$ cat src/rtl/wb_arbiter.sv
// wb_arbiter: writeback arbiter driving the single register-file write port
// from an ALU result path and a buffered LSU (load) result path.
// Latency: 1 cycle from ALU handshake / FIFO pop to rf_we. Backpressure:
// alu_ready drops only while the LSU FIFO is full, and lsu_ready = !full && !flush.
//
// Ports:
//   clk, rst (async, active-high)  flush (drops all buffered loads)
//   alu_valid/alu_ready/alu_rd/alu_data : single-cycle ALU results
//   lsu_valid/lsu_ready/lsu_rd/lsu_data : variable-latency load results
//   rf_we/rf_waddr/rf_wdata             : registered register-file write port
//   pend_count                          : number of buffered load results
// Optional macro WB_PERF_EN adds perf_stall_cnt / perf_wr_cnt (32-bit, wrapping).
module wb_arbiter #(
   parameter int XLEN        = 32,
   parameter int RFIDX_WIDTH = 5,
   parameter int DEPTH       = 4
) (
   input  logic                     clk,
   input  logic                     rst,
   input  logic                     flush,
   input  logic                     alu_valid,
   output logic                     alu_ready,
   input  logic [RFIDX_WIDTH-1:0]   alu_rd,
   input  logic [XLEN-1:0]          alu_data,
   input  logic                     lsu_valid,
   output logic                     lsu_ready,
   input  logic [RFIDX_WIDTH-1:0]   lsu_rd,
   input  logic [XLEN-1:0]          lsu_data,
   output logic                     rf_we,
   output logic [RFIDX_WIDTH-1:0]   rf_waddr,
   output logic [XLEN-1:0]          rf_wdata,
`ifdef WB_PERF_EN
   output logic [31:0]              perf_stall_cnt,
   output logic [31:0]              perf_wr_cnt,
`endif
   output logic [$clog2(DEPTH):0]   pend_count
);

   localparam int PTRW = $clog2(DEPTH);
   localparam int CW   = PTRW + 1;

   logic [RFIDX_WIDTH-1:0] r_mem_rd   [DEPTH];
   logic [XLEN-1:0]        r_mem_data [DEPTH];
   logic [PTRW-1:0]        r_wptr;
   logic [PTRW-1:0]        r_rptr;
   logic [CW-1:0]          r_count;

   logic                   r_rf_we;
   logic [RFIDX_WIDTH-1:0] r_rf_waddr;
   logic [XLEN-1:0]        r_rf_wdata;

   logic                   w_full;
   logic                   w_empty;
   logic                   w_push;
   logic                   w_pop;
   logic                   w_sel_vld;
   logic [RFIDX_WIDTH-1:0] w_sel_rd;
   logic [XLEN-1:0]        w_sel_data;

   assign w_full    = (r_count == CW'(DEPTH));
   assign w_empty   = (r_count == '0);
   assign lsu_ready = !w_full && !flush;
   assign alu_ready = !w_full && !rst;
   assign w_push    = lsu_valid && lsu_ready;

   // Full FIFO beats the ALU so loads cannot be starved by a busy ALU.
   // A flush kills the FIFO pop but leaves the ALU path alone.
   always_comb begin
      w_sel_vld  = 1'b0;
      w_pop      = 1'b0;
      w_sel_rd   = r_mem_rd[r_rptr];
      w_sel_data = r_mem_data[r_rptr];
      if (w_full) begin
         w_pop     = !flush;
         w_sel_vld = !flush;
      end else if (alu_valid) begin
         w_sel_vld  = 1'b1;
         w_sel_rd   = alu_rd;
         w_sel_data = alu_data;
      end else if (!w_empty) begin
         w_pop     = !flush;
         w_sel_vld = !flush;
      end
   end

   // Storage has no reset: an entry is only read after it has been written.
   always_ff @(posedge clk) begin
      if (w_push) begin
         r_mem_rd[r_wptr]   <= lsu_rd;
         r_mem_data[r_wptr] <= lsu_data;
      end
   end

   always_ff @(posedge clk or posedge rst) begin
      if (rst) begin
         r_wptr  <= '0;
         r_rptr  <= '0;
         r_count <= '0;
      end else if (flush) begin
         r_wptr  <= '0;
         r_rptr  <= '0;
         r_count <= '0;
      end else begin
         if (w_push) r_wptr <= r_wptr + 1'b1;
         if (w_pop)  r_rptr <= r_rptr + 1'b1;
         r_count <= r_count + CW'(w_push) - CW'(w_pop);
      end
   end

   // Writes to x0 are consumed silently; address/data hold when idle.
   always_ff @(posedge clk or posedge rst) begin
      if (rst) begin
         r_rf_we    <= 1'b0;
         r_rf_waddr <= '0;
         r_rf_wdata <= '0;
      end else begin
         r_rf_we <= w_sel_vld && (w_sel_rd != '0);
         if (w_sel_vld && (w_sel_rd != '0)) begin
            r_rf_waddr <= w_sel_rd;
            r_rf_wdata <= w_sel_data;
         end
      end
   end

   assign rf_we      = r_rf_we;
   assign rf_waddr   = r_rf_waddr;
   assign rf_wdata   = r_rf_wdata;
   assign pend_count = r_count;

`ifdef WB_PERF_EN
   logic [31:0] r_perf_stall;
   logic [31:0] r_perf_wr;

   always_ff @(posedge clk or posedge rst) begin
      if (rst) begin
         r_perf_stall <= '0;
         r_perf_wr    <= '0;
      end else begin
         r_perf_stall <= r_perf_stall + 32'(alu_valid && !alu_ready);
         r_perf_wr    <= r_perf_wr + 32'(r_rf_we);
      end
   end

   assign perf_stall_cnt = r_perf_stall;
   assign perf_wr_cnt    = r_perf_wr;
`endif

endmodule
$ cat config.mk
export PLATFORM = ihp-sg13g2
export DESIGN_NAME = wb_arbiter
export DESIGN_NICKNAME = d
export VERILOG_FILES = /design/src/rtl/wb_arbiter.sv
export SDC_FILE = /design/constraint.sdc
export NUM_CORES = 1
export LEC_CHECK = 0
export ABC_AREA = 1
export BUFFER_PORTS_ARGS = -buffer_cell sg13g2_buf_2
export CAP_MARGIN = 25
export CORE_AREA = 20 20 193 196
export DETAILED_ROUTE_END_ITERATION = 6
export DIE_AREA = 0 0 213 216
export PLACE_DENSITY = 0.85
export SYNTH_ARGS = -nofsm -noshare
export SYNTH_HDL_FRONTEND = slang
export SYNTH_SLANG_ARGS = --single-unit
$ cat constraint.sdc
create_clock -name clk -period 1.6 [get_ports clk]
set_clock_uncertainty 0.15 [all_clocks]
set_input_delay 0.32 -clock clk [delete_from_list [all_inputs] [get_ports clk]]
set_output_delay 0.32 -clock clk [all_outputs]
set_load 0.02 [all_outputs]
$ cat ihp-sg13g2_excerpts/config.mk
# Some lines of ihp-sg13g2/config.mk
# A value set with ?= is a default, which the design's own settings replace.
export DONT_USE_CELLS += \
sg13g2_lgcp_1 \
sg13g2_sighold \
sg13g2_slgcp_1 \
sg13g2_dfrbp_2
export CORE_MARGIN ?= 17.5
export PLACE_DENSITY ?= 0.65
export MIN_ROUTING_LAYER    ?= Metal2
export MAX_ROUTING_LAYER    ?= Metal5
$ cat ihp-sg13g2_excerpts/tech.lef
# Some lines of ihp-sg13g2/lef/sg13g2_tech.lef
LAYER Metal2
  TYPE ROUTING ;
  DIRECTION VERTICAL ;
  PITCH 0.48 ;
  WIDTH 0.20 ;
END Metal2
LAYER Metal3
  TYPE ROUTING ;
  DIRECTION HORIZONTAL ;
  PITCH 0.42 ;
  WIDTH 0.20 ;
END Metal3
LAYER Metal4
  TYPE ROUTING ;
  DIRECTION VERTICAL ;
  PITCH 0.48 ;
  WIDTH 0.20 ;
END Metal4
LAYER Metal5
  TYPE ROUTING ;
  DIRECTION HORIZONTAL ;
  PITCH 0.42 ;
  WIDTH 0.20 ;
END Metal5
# Some lines of ihp-sg13g2/lef/sg13g2_stdcell.lef
SITE CoreSite
  CLASS CORE ;
  SIZE 0.48 BY 3.78 ;
END CoreSite
$ cat ihp-sg13g2_excerpts/setRC.tcl
# Some lines of ihp-sg13g2/setRC.tcl
# Resistance in kohm and capacitance in pF, per um of wire. Final timing uses extracted values instead.
set_layer_rc -layer Metal2 -resistance 2.53519E-03 -capacitance 1.69121E-04
set_layer_rc -layer Metal3 -resistance 1.54329E-03 -capacitance 1.82832E-04
set_layer_rc -layer Metal4 -resistance 6.31424E-04 -capacitance 1.66454E-04
set_layer_rc -layer Metal5 -resistance 6.84051E-04 -capacitance 8.57431E-05
set_wire_rc -signal -resistance 2.07259E-03 -capacitance 1.73072E-04
set_wire_rc -clock -resistance 2.48603E-03 -capacitance 1.44812E-04
$ cat ihp-sg13g2_excerpts/cells.lib
/* Parts of the Liberty data used for synthesis and timing (excerpt, values as in the source).
   Cells: for some kinds of gate, the type with the most total area after synthesis (run 1). Some
   cells of the worst setup path after synthesis (run 1) are included. Some of that path's arcs have
   their delay table, with only the index points near the path's slews and loads. Everything else is
   left out. */
/* ihp-sg13g2/lib/sg13g2_stdcell_typ_1p20V_25C.lib */
library (sg13g2_stdcell_typ_1p20V_25C) {
  delay_model : table_lookup;
  capacitive_load_unit (1,pf);
  leakage_power_unit : "1pW";
  time_unit : "1ns";
  voltage_unit : "1V";
  nom_temperature : 25;
  nom_voltage : 1.2;
  operating_conditions (sg13g2_stdcell_typ_1p20V_25C) {
    process : 1;
    temperature : 25;
    voltage : 1.2;
  }
  lu_table_template (TIMING_DELAY_7x7ds1) {
    variable_1 : input_net_transition;
    variable_2 : total_output_net_capacitance;
  }
  cell (sg13g2_buf_8) {
    area : 23.5872;
    pin (X) {
      direction : "output";
      function : "A";
      max_capacitance : 2.4;
      timing () {
        related_pin : "A";
        timing_sense : positive_unate;
        timing_type : combinational;
        cell_rise (TIMING_DELAY_7x7ds1) {
          index_1 ("0.0186, 0.0966");
          index_2 ("0.001, 0.1872");
          values ( \
            "0.0558704, 0.128711", \
            "0.0936785, 0.167695" \
          );
        }
        cell_fall (TIMING_DELAY_7x7ds1) {
          index_1 ("0.0186, 0.0966");
          index_2 ("0.001, 0.1872, 0.312");
          values ( \
            "0.0630408, 0.128584, 0.164302", \
            "0.100198, 0.166951, 0.202729" \
          );
        }
      }
    }
    pin (A) {
      direction : "input";
      capacitance : 0.00856578;
    }
  }
  cell (sg13g2_dfrbpq_1) {
    area : 48.9888;
    cell_leakage_power : 510.516;
    pin (Q) {
      direction : "output";
      function : "IQ";
      max_capacitance : 0.3;
      timing () {
        related_pin : "CLK";
        timing_sense : non_unate;
        timing_type : rising_edge;
        cell_fall (TIMING_DELAY_7x7ds1) {
          index_1 ("0.0186, 0.0966");
          index_2 ("0.001, 0.0234, 0.039");
          values ( \
            "0.154285, 0.209118, 0.243731", \
            "0.191894, 0.246853, 0.281603" \
          );
        }
      }
    }
    pin (CLK) {
      direction : "input";
      capacitance : 0.00276968;
    }
    pin (D) {
      direction : "input";
      capacitance : 0.00141962;
    }
    pin (RESET_B) {
      direction : "input";
      capacitance : 0.00508666;
    }
    ff (IQ,IQN) {
      clear : "RESET_B'";
      clocked_on : "CLK";
      next_state : "D";
    }
  }
  cell (sg13g2_nand2_1) {
    area : 7.2576;
    cell_leakage_power : 81.2456;
    pin (Y) {
      direction : "output";
      function : "!(A*B)";
      max_capacitance : 0.3;
    }
    pin (A) {
      direction : "input";
      capacitance : 0.00288593;
    }
    pin (B) {
      direction : "input";
      capacitance : 0.00297812;
    }
  }
  cell (sg13g2_nand2_2) {
    area : 10.8864;
    pin (Y) {
      direction : "output";
      function : "!(A*B)";
      max_capacitance : 0.6;
      timing () {
        related_pin : "A";
        timing_sense : negative_unate;
        timing_type : combinational;
        cell_fall (TIMING_DELAY_7x7ds1) {
          index_1 ("0.0186, 0.0966, 0.174");
          index_2 ("0.001, 0.0468");
          values ( \
            "0.027759, 0.128487", \
            "0.0486642, 0.169885", \
            "0.0604594, 0.205843" \
          );
        }
      }
    }
    pin (A) {
      direction : "input";
      capacitance : 0.00559162;
    }
    pin (B) {
      direction : "input";
      capacitance : 0.00571313;
    }
  }
  cell (sg13g2_nor2_2) {
    area : 10.8864;
    pin (Y) {
      direction : "output";
      function : "!(A+B)";
      max_capacitance : 0.3;
      timing () {
        related_pin : "B";
        timing_sense : negative_unate;
        timing_type : combinational;
        cell_rise (TIMING_DELAY_7x7ds1) {
          index_1 ("0.0186, 0.0966, 0.174");
          index_2 ("0.001, 0.0234, 0.039");
          values ( \
            "0.0310609, 0.0993172, 0.144975", \
            "0.0515849, 0.133242, 0.179925", \
            "0.062146, 0.161613, 0.212425" \
          );
        }
      }
    }
    pin (A) {
      direction : "input";
      capacitance : 0.00580332;
    }
    pin (B) {
      direction : "input";
      capacitance : 0.00560432;
    }
  }
  cell (sg13g2_o21ai_1) {
    area : 9.072;
    cell_leakage_power : 126.64;
    pin (Y) {
      direction : "output";
      function : "!((A1+A2)*B1)";
      max_capacitance : 0.3;
    }
    pin (A1) {
      direction : "input";
      capacitance : 0.00337155;
    }
    pin (A2) {
      direction : "input";
      capacitance : 0.0033406;
    }
    pin (B1) {
      direction : "input";
      capacitance : 0.00320963;
    }
  }
}
* After elaboration in Yosys (flattened, before gate mapping) *
Memory sizes are Yosys's and may differ from the RTL's.
Index checks and enable logic that the tools add are counted.
W data, S select, Z words.

operators by class
  add/sub/neg operators = 4
  eq/ne operators = 1
  mux-type cells = 16
  reductions and logical operators = 11

operator list
  kind                   number
  $mux W32               2
  $mux W5                2
  $mux W2                4
  $mux W1                7
  $reduce_bool A5 Y1     1
  $add A2 B1 Y2 const B  2
  $logic_and A1 B1 Y1    4
  $reduce_bool A2 Y1     2
  $add A3 B1 Y3          1
  $eq A3 B3 Y1 const B   1
  $logic_not A1 Y1       3
  $logic_not A3 Y1       1
  $mux W3                1
  $sub A3 B1 Y3          1

storage, ports and cells
  register bits = 45
  memory bits (writable) = 148
  bits of input ports = 79
  word-level logic and storage cells = 40
  memories = 2

memories
  memory      depth  width  rd ports  clocked after Yosys merged registers in  write ports  line  source
  r_mem_data  4      32     1         0                                        1            43    logic [XLEN-1:0] r_mem_data [DEPTH];
  r_mem_rd    4      5      1         0                                        1            42    logic [RFIDX_WIDTH-1:0] r_mem_rd [DEPTH];

* Logic depth before layout (Yosys ltp) *
Gate-level depths: netlist (run 1).

  word-level depth = 7
  depth in mapped cells = 16
  mapped depth without buffers = 11

* Worst setup path before layout (run 1) *
No wires, ideal clock.

  kind = register -> register
  start point = reg r_count[1], in the netlist pend_count[1]
  end point = reg r_rf_wdata[10], in the netlist rf_wdata[10]
  library setup time = 0.118 ns
  arrival time = 1.205 ns
  required time = 1.332 ns
  path slack = 0.126 ns
  cell stages (with the launch flop) = 17
  clock period less this slack = 1.474 ns
  cells stage by stage = dfrbpq_1 -> buf_8 -> nor2_2 -> nand2_2 -> nand2_2 -> buf_8 -> nand3_1 -> nand2_1 -> nand2_1 -> nor2_2 -> nand2_2 -> buf_4 -> nand2_2 -> buf_8 -> buf_16 -> nand2_2 -> nand2_1

between the ends
  longest elaborated chain between the ends = 5
  elaborated cells on any way between the ends = 9
  classes of those cells = eq/ne (1); mux (5); reduce/logical (3)

ends and longest elaborated chain
  what                    line  source
  from (decl)             46    logic [CW-1:0] r_count;
  from (signal assigned)  106   r_count <= r_count + CW'(w_push) - CW'(w_pop);
  $logic_not A3 Y1        61    assign w_empty = (r_count == '0);
  $mux W1                 80    end else if (!w_empty) begin
  $mux W1                 76    end else if (alu_valid) begin
  $mux W1                 73    if (w_full) begin
  $logic_and A1 B1 Y1     118   if (w_sel_vld && (w_sel_rd != '0)) begin
  to (signal assigned)    120   r_rf_wdata <= w_sel_data;
  to (decl)               50    logic [XLEN-1:0] r_rf_wdata;

Parallel ways exist; a longest one is shown, timed or not.
A chain may end at the register's enable or synchronous reset.

* Worst setup path in the final report (run 1) *
  start point = reg r_count[2], in the netlist pend_count[2]
  end point = reg r_rf_waddr[2], in the netlist rf_waddr[2]

between the ends
  longest elaborated chain between the ends = 5
  elaborated cells on any way between the ends = 8
  classes of those cells = eq/ne (1); mux (4); reduce/logical (3)

ends and longest elaborated chain
  what                  line  source
  $logic_not A3 Y1      61
  $mux W1               80
  $mux W1               76
  $mux W1               73
  $logic_and A1 B1 Y1   118
  to (signal assigned)  119   r_rf_waddr <= w_sel_rd;
  to (decl)             49    logic [RFIDX_WIDTH-1:0] r_rf_waddr;

Parallel ways exist; a longest one is shown, timed or not.

* Cells and area after synthesis (run 1), for the excerpt's cell types *
cells by type
  cell                           number  area of all instances (um2)
  dfrbpq_1                       193     9454.8
  o21ai_1                        250     2268.0
  nand2_1                        230     1669.2
  nand2_2                        23      250.4
  buf_8                          4       94.3
  nor2_2                         3       32.7
  types not in the excerpt (17)  417     3249.6
  total                          1120    17019.1

* Worst setup path after synthesis (run 1), arc by arc *
No wires, ideal clock.

launch
  kind = register -> register
  launch clock arrival = 0.0000 ns

arcs
  cell      pins      transitions   input transition (ns)  output load (pF)  cell delay (ns)  arrival at the output (ns)
  dfrbpq_1  CLK -> Q  rise -> fall  0.0000                 0.0284            0.2112           0.2112
  buf_8     A -> X    fall -> fall  0.0936                 0.0246            0.1072           0.3185
  nor2_2    B -> Y    fall -> rise  0.0272                 0.0116            0.0664           0.3848
  nand2_2   A -> Y    rise -> fall  0.0734                 0.0083            0.0609           0.4458
  nand2_2   A -> Y    fall -> rise  0.0509                 0.0087            0.0409           0.4867
  buf_8     A -> X    rise -> rise  0.0338                 0.0209            0.0710           0.5577
  nand3_1   C -> Y    rise -> fall  0.0246                 0.0057            0.0876           0.6453
  nand2_1   A -> Y    fall -> rise  0.0725                 0.0031            0.0446           0.6899
  nand2_1   B -> Y    rise -> fall  0.0341                 0.0055            0.0590           0.7489
  nor2_2    B -> Y    fall -> rise  0.0469                 0.0057            0.0538           0.8027
  nand2_2   A -> Y    rise -> fall  0.0467                 0.0036            0.0413           0.8440
  buf_4     A -> X    fall -> fall  0.0292                 0.0274            0.0859           0.9299
  nand2_2   A -> Y    fall -> rise  0.0359                 0.0126            0.0426           0.9725
  buf_8     A -> X    rise -> rise  0.0456                 0.0581            0.0914           1.0640
  buf_16    A -> X    rise -> rise  0.0430                 0.0568            0.0788           1.1428
  nand2_2   A -> Y    rise -> fall  0.0291                 0.0028            0.0347           1.1776
  nand2_1   A -> Y    fall -> rise  0.0319                 0.0014            0.0275           1.2051

at the end point
  arrival time = 1.2051 ns
  required time = 1.3316 ns
  path slack = 0.1265 ns

==> results.toml, run 1 <==
[timing]
setup_viol = 0
slew_headroom = 0.894
hold_viol_final = 0
fin_tns_setup_ns = 0
finalCritPeriodShare = 0.953
min_period_ns = 1.52
worst_pin_slew_ns = 0.266
drv_fanout = 1
worst_slack_ns = 0.0759
drv_slew = 0
fmax_ghz = 0.656

[clock_tree]
worstSkewPairLatency_ns = 0.38
cts_buffers = 49
htree_levels = 5
tritoncts = "built"
clk_pin_slew_ns = 0.03
clk_path_buf_depth = 3
cts_sinks = 193
ctsRootBufferMaster = "buf_8"

[critical_path]
crit_path_max_fanout = 8
cp-end-kind = "flop"
r2r_slack_ns = 0.08
ff2ff_path_depth = 12
r2r-start = "pend_count[2]$_DFF_PP0_"
crit_arrival_ns = 1.63
setup.worst_path.class = "flop to flop"
required_ns = 1.70
start_kind = "flop"
reg2reg_to = "rf_waddr[2]$_DFFE_PP0P_"

[die]
die_y_microns = 216
die_area_sq_um = 46000
rows = 45
ioPinCount = 122
core-area_sq_um = 29400
tap_cells = 0
die_x_microns = 213
initial_core_util = 0.579

[global_routing]
grt_first_pass_wirelength_microns = 53400
gr-total-overflow = 0
grt_antenna_before_repair = 0
grt_usage = 0.0975
grt_max_degree = 17
grt_pass1_vias = 8379

[route]
drt_iter0_drc = 468
route.metal3.wl_microns = 13900
vias = 8235
wl_metal2_microns = 18700
drcViolationCount = 0
vias_per_cell = 5.46
ant_nets = 0
wl_per_cell_microns = 22.6
metal4_wirelength_microns = 1440
drt_pre_antenna_iters = 4
drt_wl_total_microns = 34100

[synth]
ys_seq_area_frac = 0.556
syn_area_per_cell_sq_um = 15.2
synth_top_area_cell = "dfrbpq_1"
synth_top_area_frac = 0.556
synthTopCellsByArea = "dfrbpq_1, o21ai_1, nand2_1"
synth_area_sq_um = 17000
ys_seq_elements = 193
ys.flop_type = "dfrbpq_1"
synth_cell_type_count = 23
synth_common_cells = "o21ai_1, nand2_1, dfrbpq_1"
yosysMostFrequentCell = "o21ai_1"
syn_inst = 1120
yosysWarnings = 1

[power]
p_leak_nw = 641
powerDensity_nw_per_um2 = 888
peakVddDrop_mv = 19.7
p_total_mw = 19.1

[run_status]
failed_checks = "fanout limit"
status = "complete, but fails checks"

[worst_hold_path]
hp-class = "primary input to flop"
hold_end = "r_mem_data[1][23]$_DFFE_PP_"
holdCritStartpoint = "lsu_data[23]"
hold_depth = 3

[layout]
utilization = 0.730
final_nets = 1589
final.fill_count = 1341
antenna_cells = 0
drive_gt1_frac = 0.186
syn2layout_area_growth_pct = 26.1

[job]
maxCapViolCount = 0

[placement]
place_congestion = 0.501
pre_cts_ws_ns = 0.00203
hpwl_microns = 26500
portBuffers = 121
-- routing by layer --
layer,track usage,vias up,share of wire
Metal4,0.000662,2,0.042
Metal5,0,-,0.00038
Metal3,0.145,227,0.41
Metal1,-,4390,-
Metal2,0.256,3616,0.55
-- how the worst max path moves through the flow --
stage	end	startpoint	cells past startpoint
3_5_place_dp	r_mem_data[0][16]$_DFFE_PP_	flush	8
6_report	rf_waddr[2]$_DFFE_PP0P_	pend_count[2]$_DFF_PP0_	12
4_1_cts	rf_wdata[15]$_DFFE_PP0P_	r_rptr[0]$_DFFE_PP0P_	10
2_1_floorplan	rf_wdata[10]$_DFFE_PP0P_	pend_count[1]$_DFF_PP0_	16
5_1_grt	rf_wdata[18]$_DFFE_PP0P_	r_rptr[0]$_DFFE_PP0P_	14
3_3_place_gp	rf_waddr[2]$_DFFE_PP0P_	alu_valid	11
-- critical path: stages, from the launching register on --
cell and delay (ns):
dfrbpq_2 0.21, inv_1 0.07, nor3_2 0.13, nor2_2 0.09
a21oi_1 0.09, a21oi_1 0.12, nor2_1 0.10, nand2_2 0.09
nand2_2 0.07, buf_8 0.10, buf_2 0.10, nand2_1 0.05
nand2_1 0.04
-- sequential cells by signal (all words and copies together) (netlist names) --
| register | cells |
|---|---|
| rf_we | 1 |
| r_mem_rd | 20 |
| rf_waddr | 5 |
| r_wptr | 2 |
| r_mem_data | 128 |
| pend_count | 3 |
| r_rptr | 2 |
| rf_wdata | 32 |
-- cell usage in the layout (no fill, tap or decap) --
cell type / n
buf_4: 21
a21oi_1: 75
nor2_2: 5
nand2_2: 23
tiehi: 148
dfrbpq_2: 3
buf_1: 72
a21o_1: 1
and3_1: 1
xnor2_1: 2
nand3_1: 75
inv_1: 155
inv_2: 1
nor2b_1: 2
buf_16: 16
dfrbpq_1: 190
buf_2: 162
nand2b_1: 9
nand2_1: 230
buf_8: 48
o21ai_1: 250
inv_4: 1
nor3_2: 1
nor2_1: 15
nor3_1: 3
-- repair_timing --
action,4_1_cts,5_1_grt
endpoints found under the setup margin,5,143
hold buffers,0,0
pin swaps,0,4
resized for setup,2,23
setup buffers,0,3
-- through the flow --
step	hold slack (ns)	std cells	cell area, sq um
after floorplan	0.116	1267	18100
after global placement	0.124	1456	19900
after detailed placement	0.127	1456	19900
after CTS	0.0152	1506	21400
after global routing	0.0240	1509	21500
final	0.0368	1509	21500
-- where the power goes --
| part | internal, mW | switching, mW |
|---|---|---|
| combinational | 1.85 | 2.71 |
| clock | 2.97 | 1.47 |
| sequential | 9.33 | 0.729 |
| total | 14.1 | 4.91 |
-- layout make-up --
| class | instances | area (sq um) | share of cell area |
|---|---|---|---|
| sequential | 193 | 9460 | 0.441 |
| multi-input combinational | 692 | 5910 | 0.275 |
| inverter | 156 | 856 | 0.0399 |
| timing repair buffer | 270 | 2650 | 0.124 |
| clock inverter | 1 | 5.44 | 0.000254 |
| clock buffer | 49 | 1500 | 0.0701 |
| tie | 148 | 1070 | 0.0501 |
-- logic make-up (layout without fill, tap and decap cells) --
logic type / Yosys count / after routing / synth area share
and+or+nand+nor: 364 / 364 / 0.171
AOI/OAI and AO/OA: 326 / 326 / 0.174
buffers and inverters: 234 / 476 / 0.0972
DFF: 193 / 193 / 0.556
xor gates and xnor gates: 2 / 2 / 0.00171
other: 1 / 148 / 0.000426
Power figures use the tool's default switching activity.
==> inputs of run 2 (changes only) <==
Settings changed: ABC_AREA 1 to unset, CAP_MARGIN 25 to 10, CORE_AREA 20 20 193 196 to 20 20 183 186, DIE_AREA 0 0 213 216 to 0 0 203 206, PLACE_DENSITY 0.85 to 0.9.
Clock period 1.6 ns to 1.9 ns, I/O delays scaled along.
==> results.toml, run 2 <==
[run_status]
status = "complete, but fails checks"
failed_checks = "fanout limit"

[global_routing]
grtUsagemetal4 = 0
grt_usage = 0.0953
top_usage_layer = "Metal2"
grt_max_degree = 17
grt.metal2_usage = 0.253
grt_pass1_vias = 5991
grt_antenna_before_repair = 0
gr-total-overflow = 0
use_metal3 = 0.142
grt_first_pass_wirelength_microns = 45300

[power]
p_clk_frac = 0.275
swShare = 0.192
comb_power_share = 0.165
switchingPower_mw = 2.61
p_int_mw = 11.0
power_frac_seq = 0.561
p_leak_nw = 583
peakVddDrop_mv = 14.3
p_total_mw = 13.6
powerDensity_nw_per_um2 = 685

[clock_tree]
cts_sinks = 193
htree_levels = 5
clk_pin_slew_ns = 0.03
tritoncts = "built"
worstSkewPairLatency_ns = 0.37
clk_path_buf_depth = 3
ctsRootBufferMaster = "buf_8"
cts_setup_buffers = 0
cts_buffers = 49
postCtsHoldBufs = 0

[layout]
final_common_cell = "mux2_1"
largest_register_ffs = 128
final_area_sq_um = 19800
largest-register = "r_mem_data"
syn2layout_area_growth_pct = 23.3
mostFrequentLayoutCells = "mux2_1, dfrbpq_1, tiehi"
drive_gt1_frac = 0.230
utilization = 0.750
final_nets = 973
final.fill_count = 984
antenna_cells = 0

[timing]
worst_pin_slew_ns = 0.435
drv_fanout = 1
rsz0062_at_grt = "false"
min_period_ns = 1.73
fmax_ghz = 0.578
hold_viol_final = 0
drv_slew = 0
slew_headroom = 0.826
fin_tns_setup_ns = 0
worst_slack_ns = 0.171
setup_viol = 0
finalCritPeriodShare = 0.910

[synth]
synth_area_sq_um = 16100
yosysWarnings = 1
synth_common_cells = "mux2_1, dfrbpq_1, mux4_1"
synth_top_area_cell = "dfrbpq_1"
syn_area_per_cell_sq_um = 29.1
ys_seq_elements = 193
ys_seq_area_frac = 0.588
yosysMostFrequentCell = "mux2_1"
ys.flop_type = "dfrbpq_1"
syn_inst = 552
synth_cell_type_count = 30
synthTopCellsByArea = "dfrbpq_1, mux2_1, mux4_1"
synth_top_area_frac = 0.588

[route]
vias = 5341
drt_iter0_drc = 257
vias_per_cell = 5.98
drt_pre_antenna_iters = 4
drcViolationCount = 0
drt_wl_total_microns = 29800
ant_nets = 0
wl_per_cell_microns = 33.3

[die]
initial_core_util = 0.608
rows = 43
die_x_microns = 203
die_area_sq_um = 41800
die_y_microns = 206
core-area_sq_um = 26400
tap_cells = 0
ioPinCount = 122

[critical_path]
cp-end-kind = "flop"
crit_arrival_ns = 1.83
crit_path_max_fanout = 8
required_ns = 2.00
cp-startpoint = "r_rptr[0]$_DFFE_PP0P_"
start_kind = "flop"
setup.worst_path.class = "flop to flop"
r2r-start = "r_rptr[0]$_DFFE_PP0P_"

[placement]
place_congestion = 0.555
hpwl_microns = 22200
portBuffers = 121
post_dp_cell_area_sq_um = 18300
pre_cts_ws_ns = 0.0986

[job]
maxCapViolCount = 0

[worst_hold_path]
holdCritStartpoint = "lsu_data[15]"
hp-class = "primary input to flop"
run 2: power by group through the flow:
| stage | clock network, mW | logic, mW | registers [mW] |
|---|---|---|---|
| finish | 3.73 | 2.24 | 7.62 |
| global route | 3.92 | 2.40 | 7.71 |
| CTS | 3.76 | 2.25 | 7.62 |
| detailed placement | 0 | 2.23 | 7.65 |
| global placement | 0 | 2.15 | 7.59 |
| floorplan | 0 | 1.46 | 7.67 |
run 2: kinds of logic (layout without fill, tap and decap cells):
group,count (synthesis),in the layout,share of synthesized area
mux,258,258,0.337
flops,193,193,0.588
buf+inv,48,242,0.0423
simple gates,31,31,0.0184
compound gates,16,16,0.00959
xor+xnor,5,5,0.00451
other cells,1,148,0.000451
run 2: per-layer routing:
layer / routed length (microns) / share of wire
Metal2: 17000 / 0.57
Metal3: 12400 / 0.42
Metal4: 354 / 0.012
Metal5: 18 / 0.00060
run 2: final timing paths:
path | end | slack (ns) | cells after the start
max | rf_wdata[17]$_DFFE_PP0P_ | 0.17 | 8
min | r_mem_data[1][15]$_DFFE_PP_ | 0.07 | 2
max reg2reg | rf_wdata[17]$_DFFE_PP0P_ | 0.17 | 8
min reg2reg | rf_waddr[1]$_DFFE_PP0P_ | 0.17 | 1
max in group asynchronous | rf_wdata[7]$_DFFE_PP0P_ | 0.92 | 4
min in group asynchronous | rf_wdata[27]$_DFFE_PP0P_ | 0.32 | 2
run 2: what timing repair did:
item	CTS	global route
resized for setup	0	1
endpoints found under the setup margin	0	6
hold endpoints to repair	0	0
run 2: critical path: stages, from the launching register on:
cell and delay (ns):
dfrbpq_2 0.26, buf_1 0.20, mux4_1 0.29, inv_1 0.04, nand3_1 0.07, nand3_1 0.12, buf_8 0.11, buf_2 0.15
mux2_1 0.21
run 2: stage by stage:
| stage | std cells | hold WS [ns] |
|---|---|---|
| after floorplan | 699 | 0.149 |
| after global placement | 843 | 0.151 |
| after detailed placement | 843 | 0.159 |
| after CTS | 893 | 0.0482 |
| after global routing | 893 | 0.0431 |
| final | 893 | 0.0708 |
run 2: area by class of cell:
class                           count  area [sq um]  area share
Timing Repair Buffer              184          1800      0.0908
Inverter                            8          45.4     0.00229
Sequential cell                   193          9460       0.477
Clock buffer                       49          1500      0.0759
Clock inverter                      1          5.44    0.000275
Tie cell                          148          1070      0.0542
Multi-Input combinational cell    310          5940       0.300
==> inputs of run 3 (changes only) <==
Clock period 1.9 ns to 2.12 ns, I/O delays scaled along.
==> results.toml, run 3 (same netlist as run 2, synthesis figures left out) <==
[global_routing]
grt_usage = 0.0923
grt_pass1_vias = 6036
grt_max_degree = 17
gr-total-overflow = 0
grt_first_pass_wirelength_microns = 44300
grt_antenna_before_repair = 0

[die]
die_area_sq_um = 41800
initial_core_util = 0.608
rows = 43
core-area_sq_um = 26400
die_y_microns = 206
ioPinCount = 122
tap_cells = 0
die_x_microns = 203

[layout]
mostFrequentLayoutCells = "mux2_1, dfrbpq_1, tiehi"
final_nets = 968
drive_gt1_frac = 0.215
syn2layout_area_growth_pct = 22.2
final_area_sq_um = 19700
utilization = 0.743
antenna_cells = 0
largest_register_ffs = 128
final_common_cell = "mux2_1"
largest-register = "r_mem_data"

[placement]
portBuffers = 121
post_dp_cell_area_sq_um = 18100
hpwl_microns = 21600
place_congestion = 0.549
pre_cts_ws_ns = 0.110

[timing]
fmax_ghz = 0.497
worst_pin_slew_ns = 0.581
finalCritPeriodShare = 0.950
slew_headroom = 0.768
hold_viol_final = 0
worst_slack_ns = 0.106
rsz0062_at_grt = "false"
min_period_ns = 2.01
setup_viol = 0
fin_tns_setup_ns = 0
drv_fanout = 1
drv_slew = 0

[route]
metal4_wirelength_microns = 198
vias_per_cell = 5.98
drt_pre_antenna_iters = 4
drt_wl_total_microns = 28800
drcViolationCount = 0
wl_metal2_microns = 16500
drt_iter0_drc = 244
wl_per_cell_microns = 32.5
ant_nets = 0
route.metal3.wl_microns = 12200
vias = 5308

[clock_tree]
worstSkewPairLatency_ns = 0.37
postCtsHoldBufs = 0
tritoncts = "built"
ctsRootBufferMaster = "buf_8"
clk_path_buf_depth = 3
cts_setup_buffers = 0
clk_pin_slew_ns = 0.03
cts_sinks = 193
cts_buffers = 49
htree_levels = 5
cts-resized-gates = 0

[power]
peakVddDrop_mv = 4.21
p_leak_nw = 586
comb_power_share = 0.163
switchingPower_mw = 2.29
swShare = 0.189
p_clk_frac = 0.275
powerDensity_nw_per_um2 = 616
p_int_mw = 9.82
power_frac_seq = 0.562
p_total_mw = 12.1

[critical_path]
r2r_slack_ns = 0.11
cp_slowest_stage_delay_ns = 0.43
ff2ff_path_depth = 5
cp-end-kind = "flop"
crit_arrival_ns = 2.12
cpMaxStageDelayCell = "buf_1"
crit_path_max_fanout = 8
start_kind = "flop"
reg2reg_to = "rf_wdata[20]$_DFFE_PP0P_"
path_cells = "buf_1 > buf_1 > mux4_1 > mux2_1 > mux2_1"
r2r-start = "r_rptr[0]$_DFFE_PP0P_"
required_ns = 2.22
setup.worst_path.class = "flop to flop"

[worst_hold_path]
hold_depth = 2
hp-class = "primary input to flop"
holdCritStartpoint = "lsu_data[15]"
hold_end = "r_mem_data[0][15]$_DFFE_PP_"

[job]
maxCapViolCount = 0

[run_status]
status = "complete, but fails checks"
failed_checks = "fanout limit"
==> run 3: changes by cell type in the layout (fill, tap and decap cells not counted) <==
cell,change
buf_8,-8
buf_1,+8
buf_2,-6
buf_4,+1
dfrbpq_2,-1
dfrbpq_1,+1
==> run 3: how the worst max path moves through the flow <==
| stage | slack [ns] | from | to |
|---|---|---|---|
| after CTS | 0.11 | r_rptr[0]$_DFFE_PP0P_ | rf_wdata[20]$_DFFE_PP0P_ |
| final | 0.11 | r_rptr[0]$_DFFE_PP0P_ | rf_wdata[20]$_DFFE_PP0P_ |
| after detailed placement | 0.11 | flush | rf_wdata[15]$_DFFE_PP0P_ |
| after global placement | 0.15 | flush | rf_wdata[0]$_DFFE_PP0P_ |
| after floorplan | 0.55 | rst | pend_count[0]$_DFF_PP0_ |
| after global routing | 0.02 | r_rptr[0]$_DFFE_PP0P_ | rf_wdata[0]$_DFFE_PP0P_ |
==> run 3: critical path, delay by kind of cell, from the launching register on <==
kind | cells | cell delay (ns)
mux | 3 | 0.57
flops | 1 | 0.35
buf+inv | 2 | 0.83
==> run 3: routing by layer <==
metal	track usage	part of all wire
Metal3	0.139	0.42
Metal4	0	0.0069
Metal5	0	0
Metal2	0.244	0.57
==> run 3: through the flow <==
step | hold slack (ns) | std cells
after global routing | 0.0886 | 888
after detailed placement | 0.158 | 838
after global placement | 0.149 | 838
after CTS | 0.0906 | 888
final | 0.116 | 888
after floorplan | 0.149 | 699
==> run 3: power by group through the flow <==
stage	clock network, mW	registers [mW]	logic [mW]
2_1_floorplan	0	6.88	1.31
3_3_place_gp	0	6.80	1.91
3_5_place_dp	0	6.85	1.98
4_1_cts	3.35	6.82	1.99
5_1_grt	3.50	6.90	2.12
6_report	3.33	6.81	1.97
==> run 3: area by class of cell <==
class / instances / area [sq um]
Timing Repair Buffer: 179 / 1630
Sequential cell: 193 / 9450
Fill cell: 1013 / 6790
Clock buffer: 49 / 1500
Tie cell: 148 / 1070
Clock inverter: 1 / 5.44
Multi-Input combinational cell: 310 / 5940
Inverter: 8 / 45.4
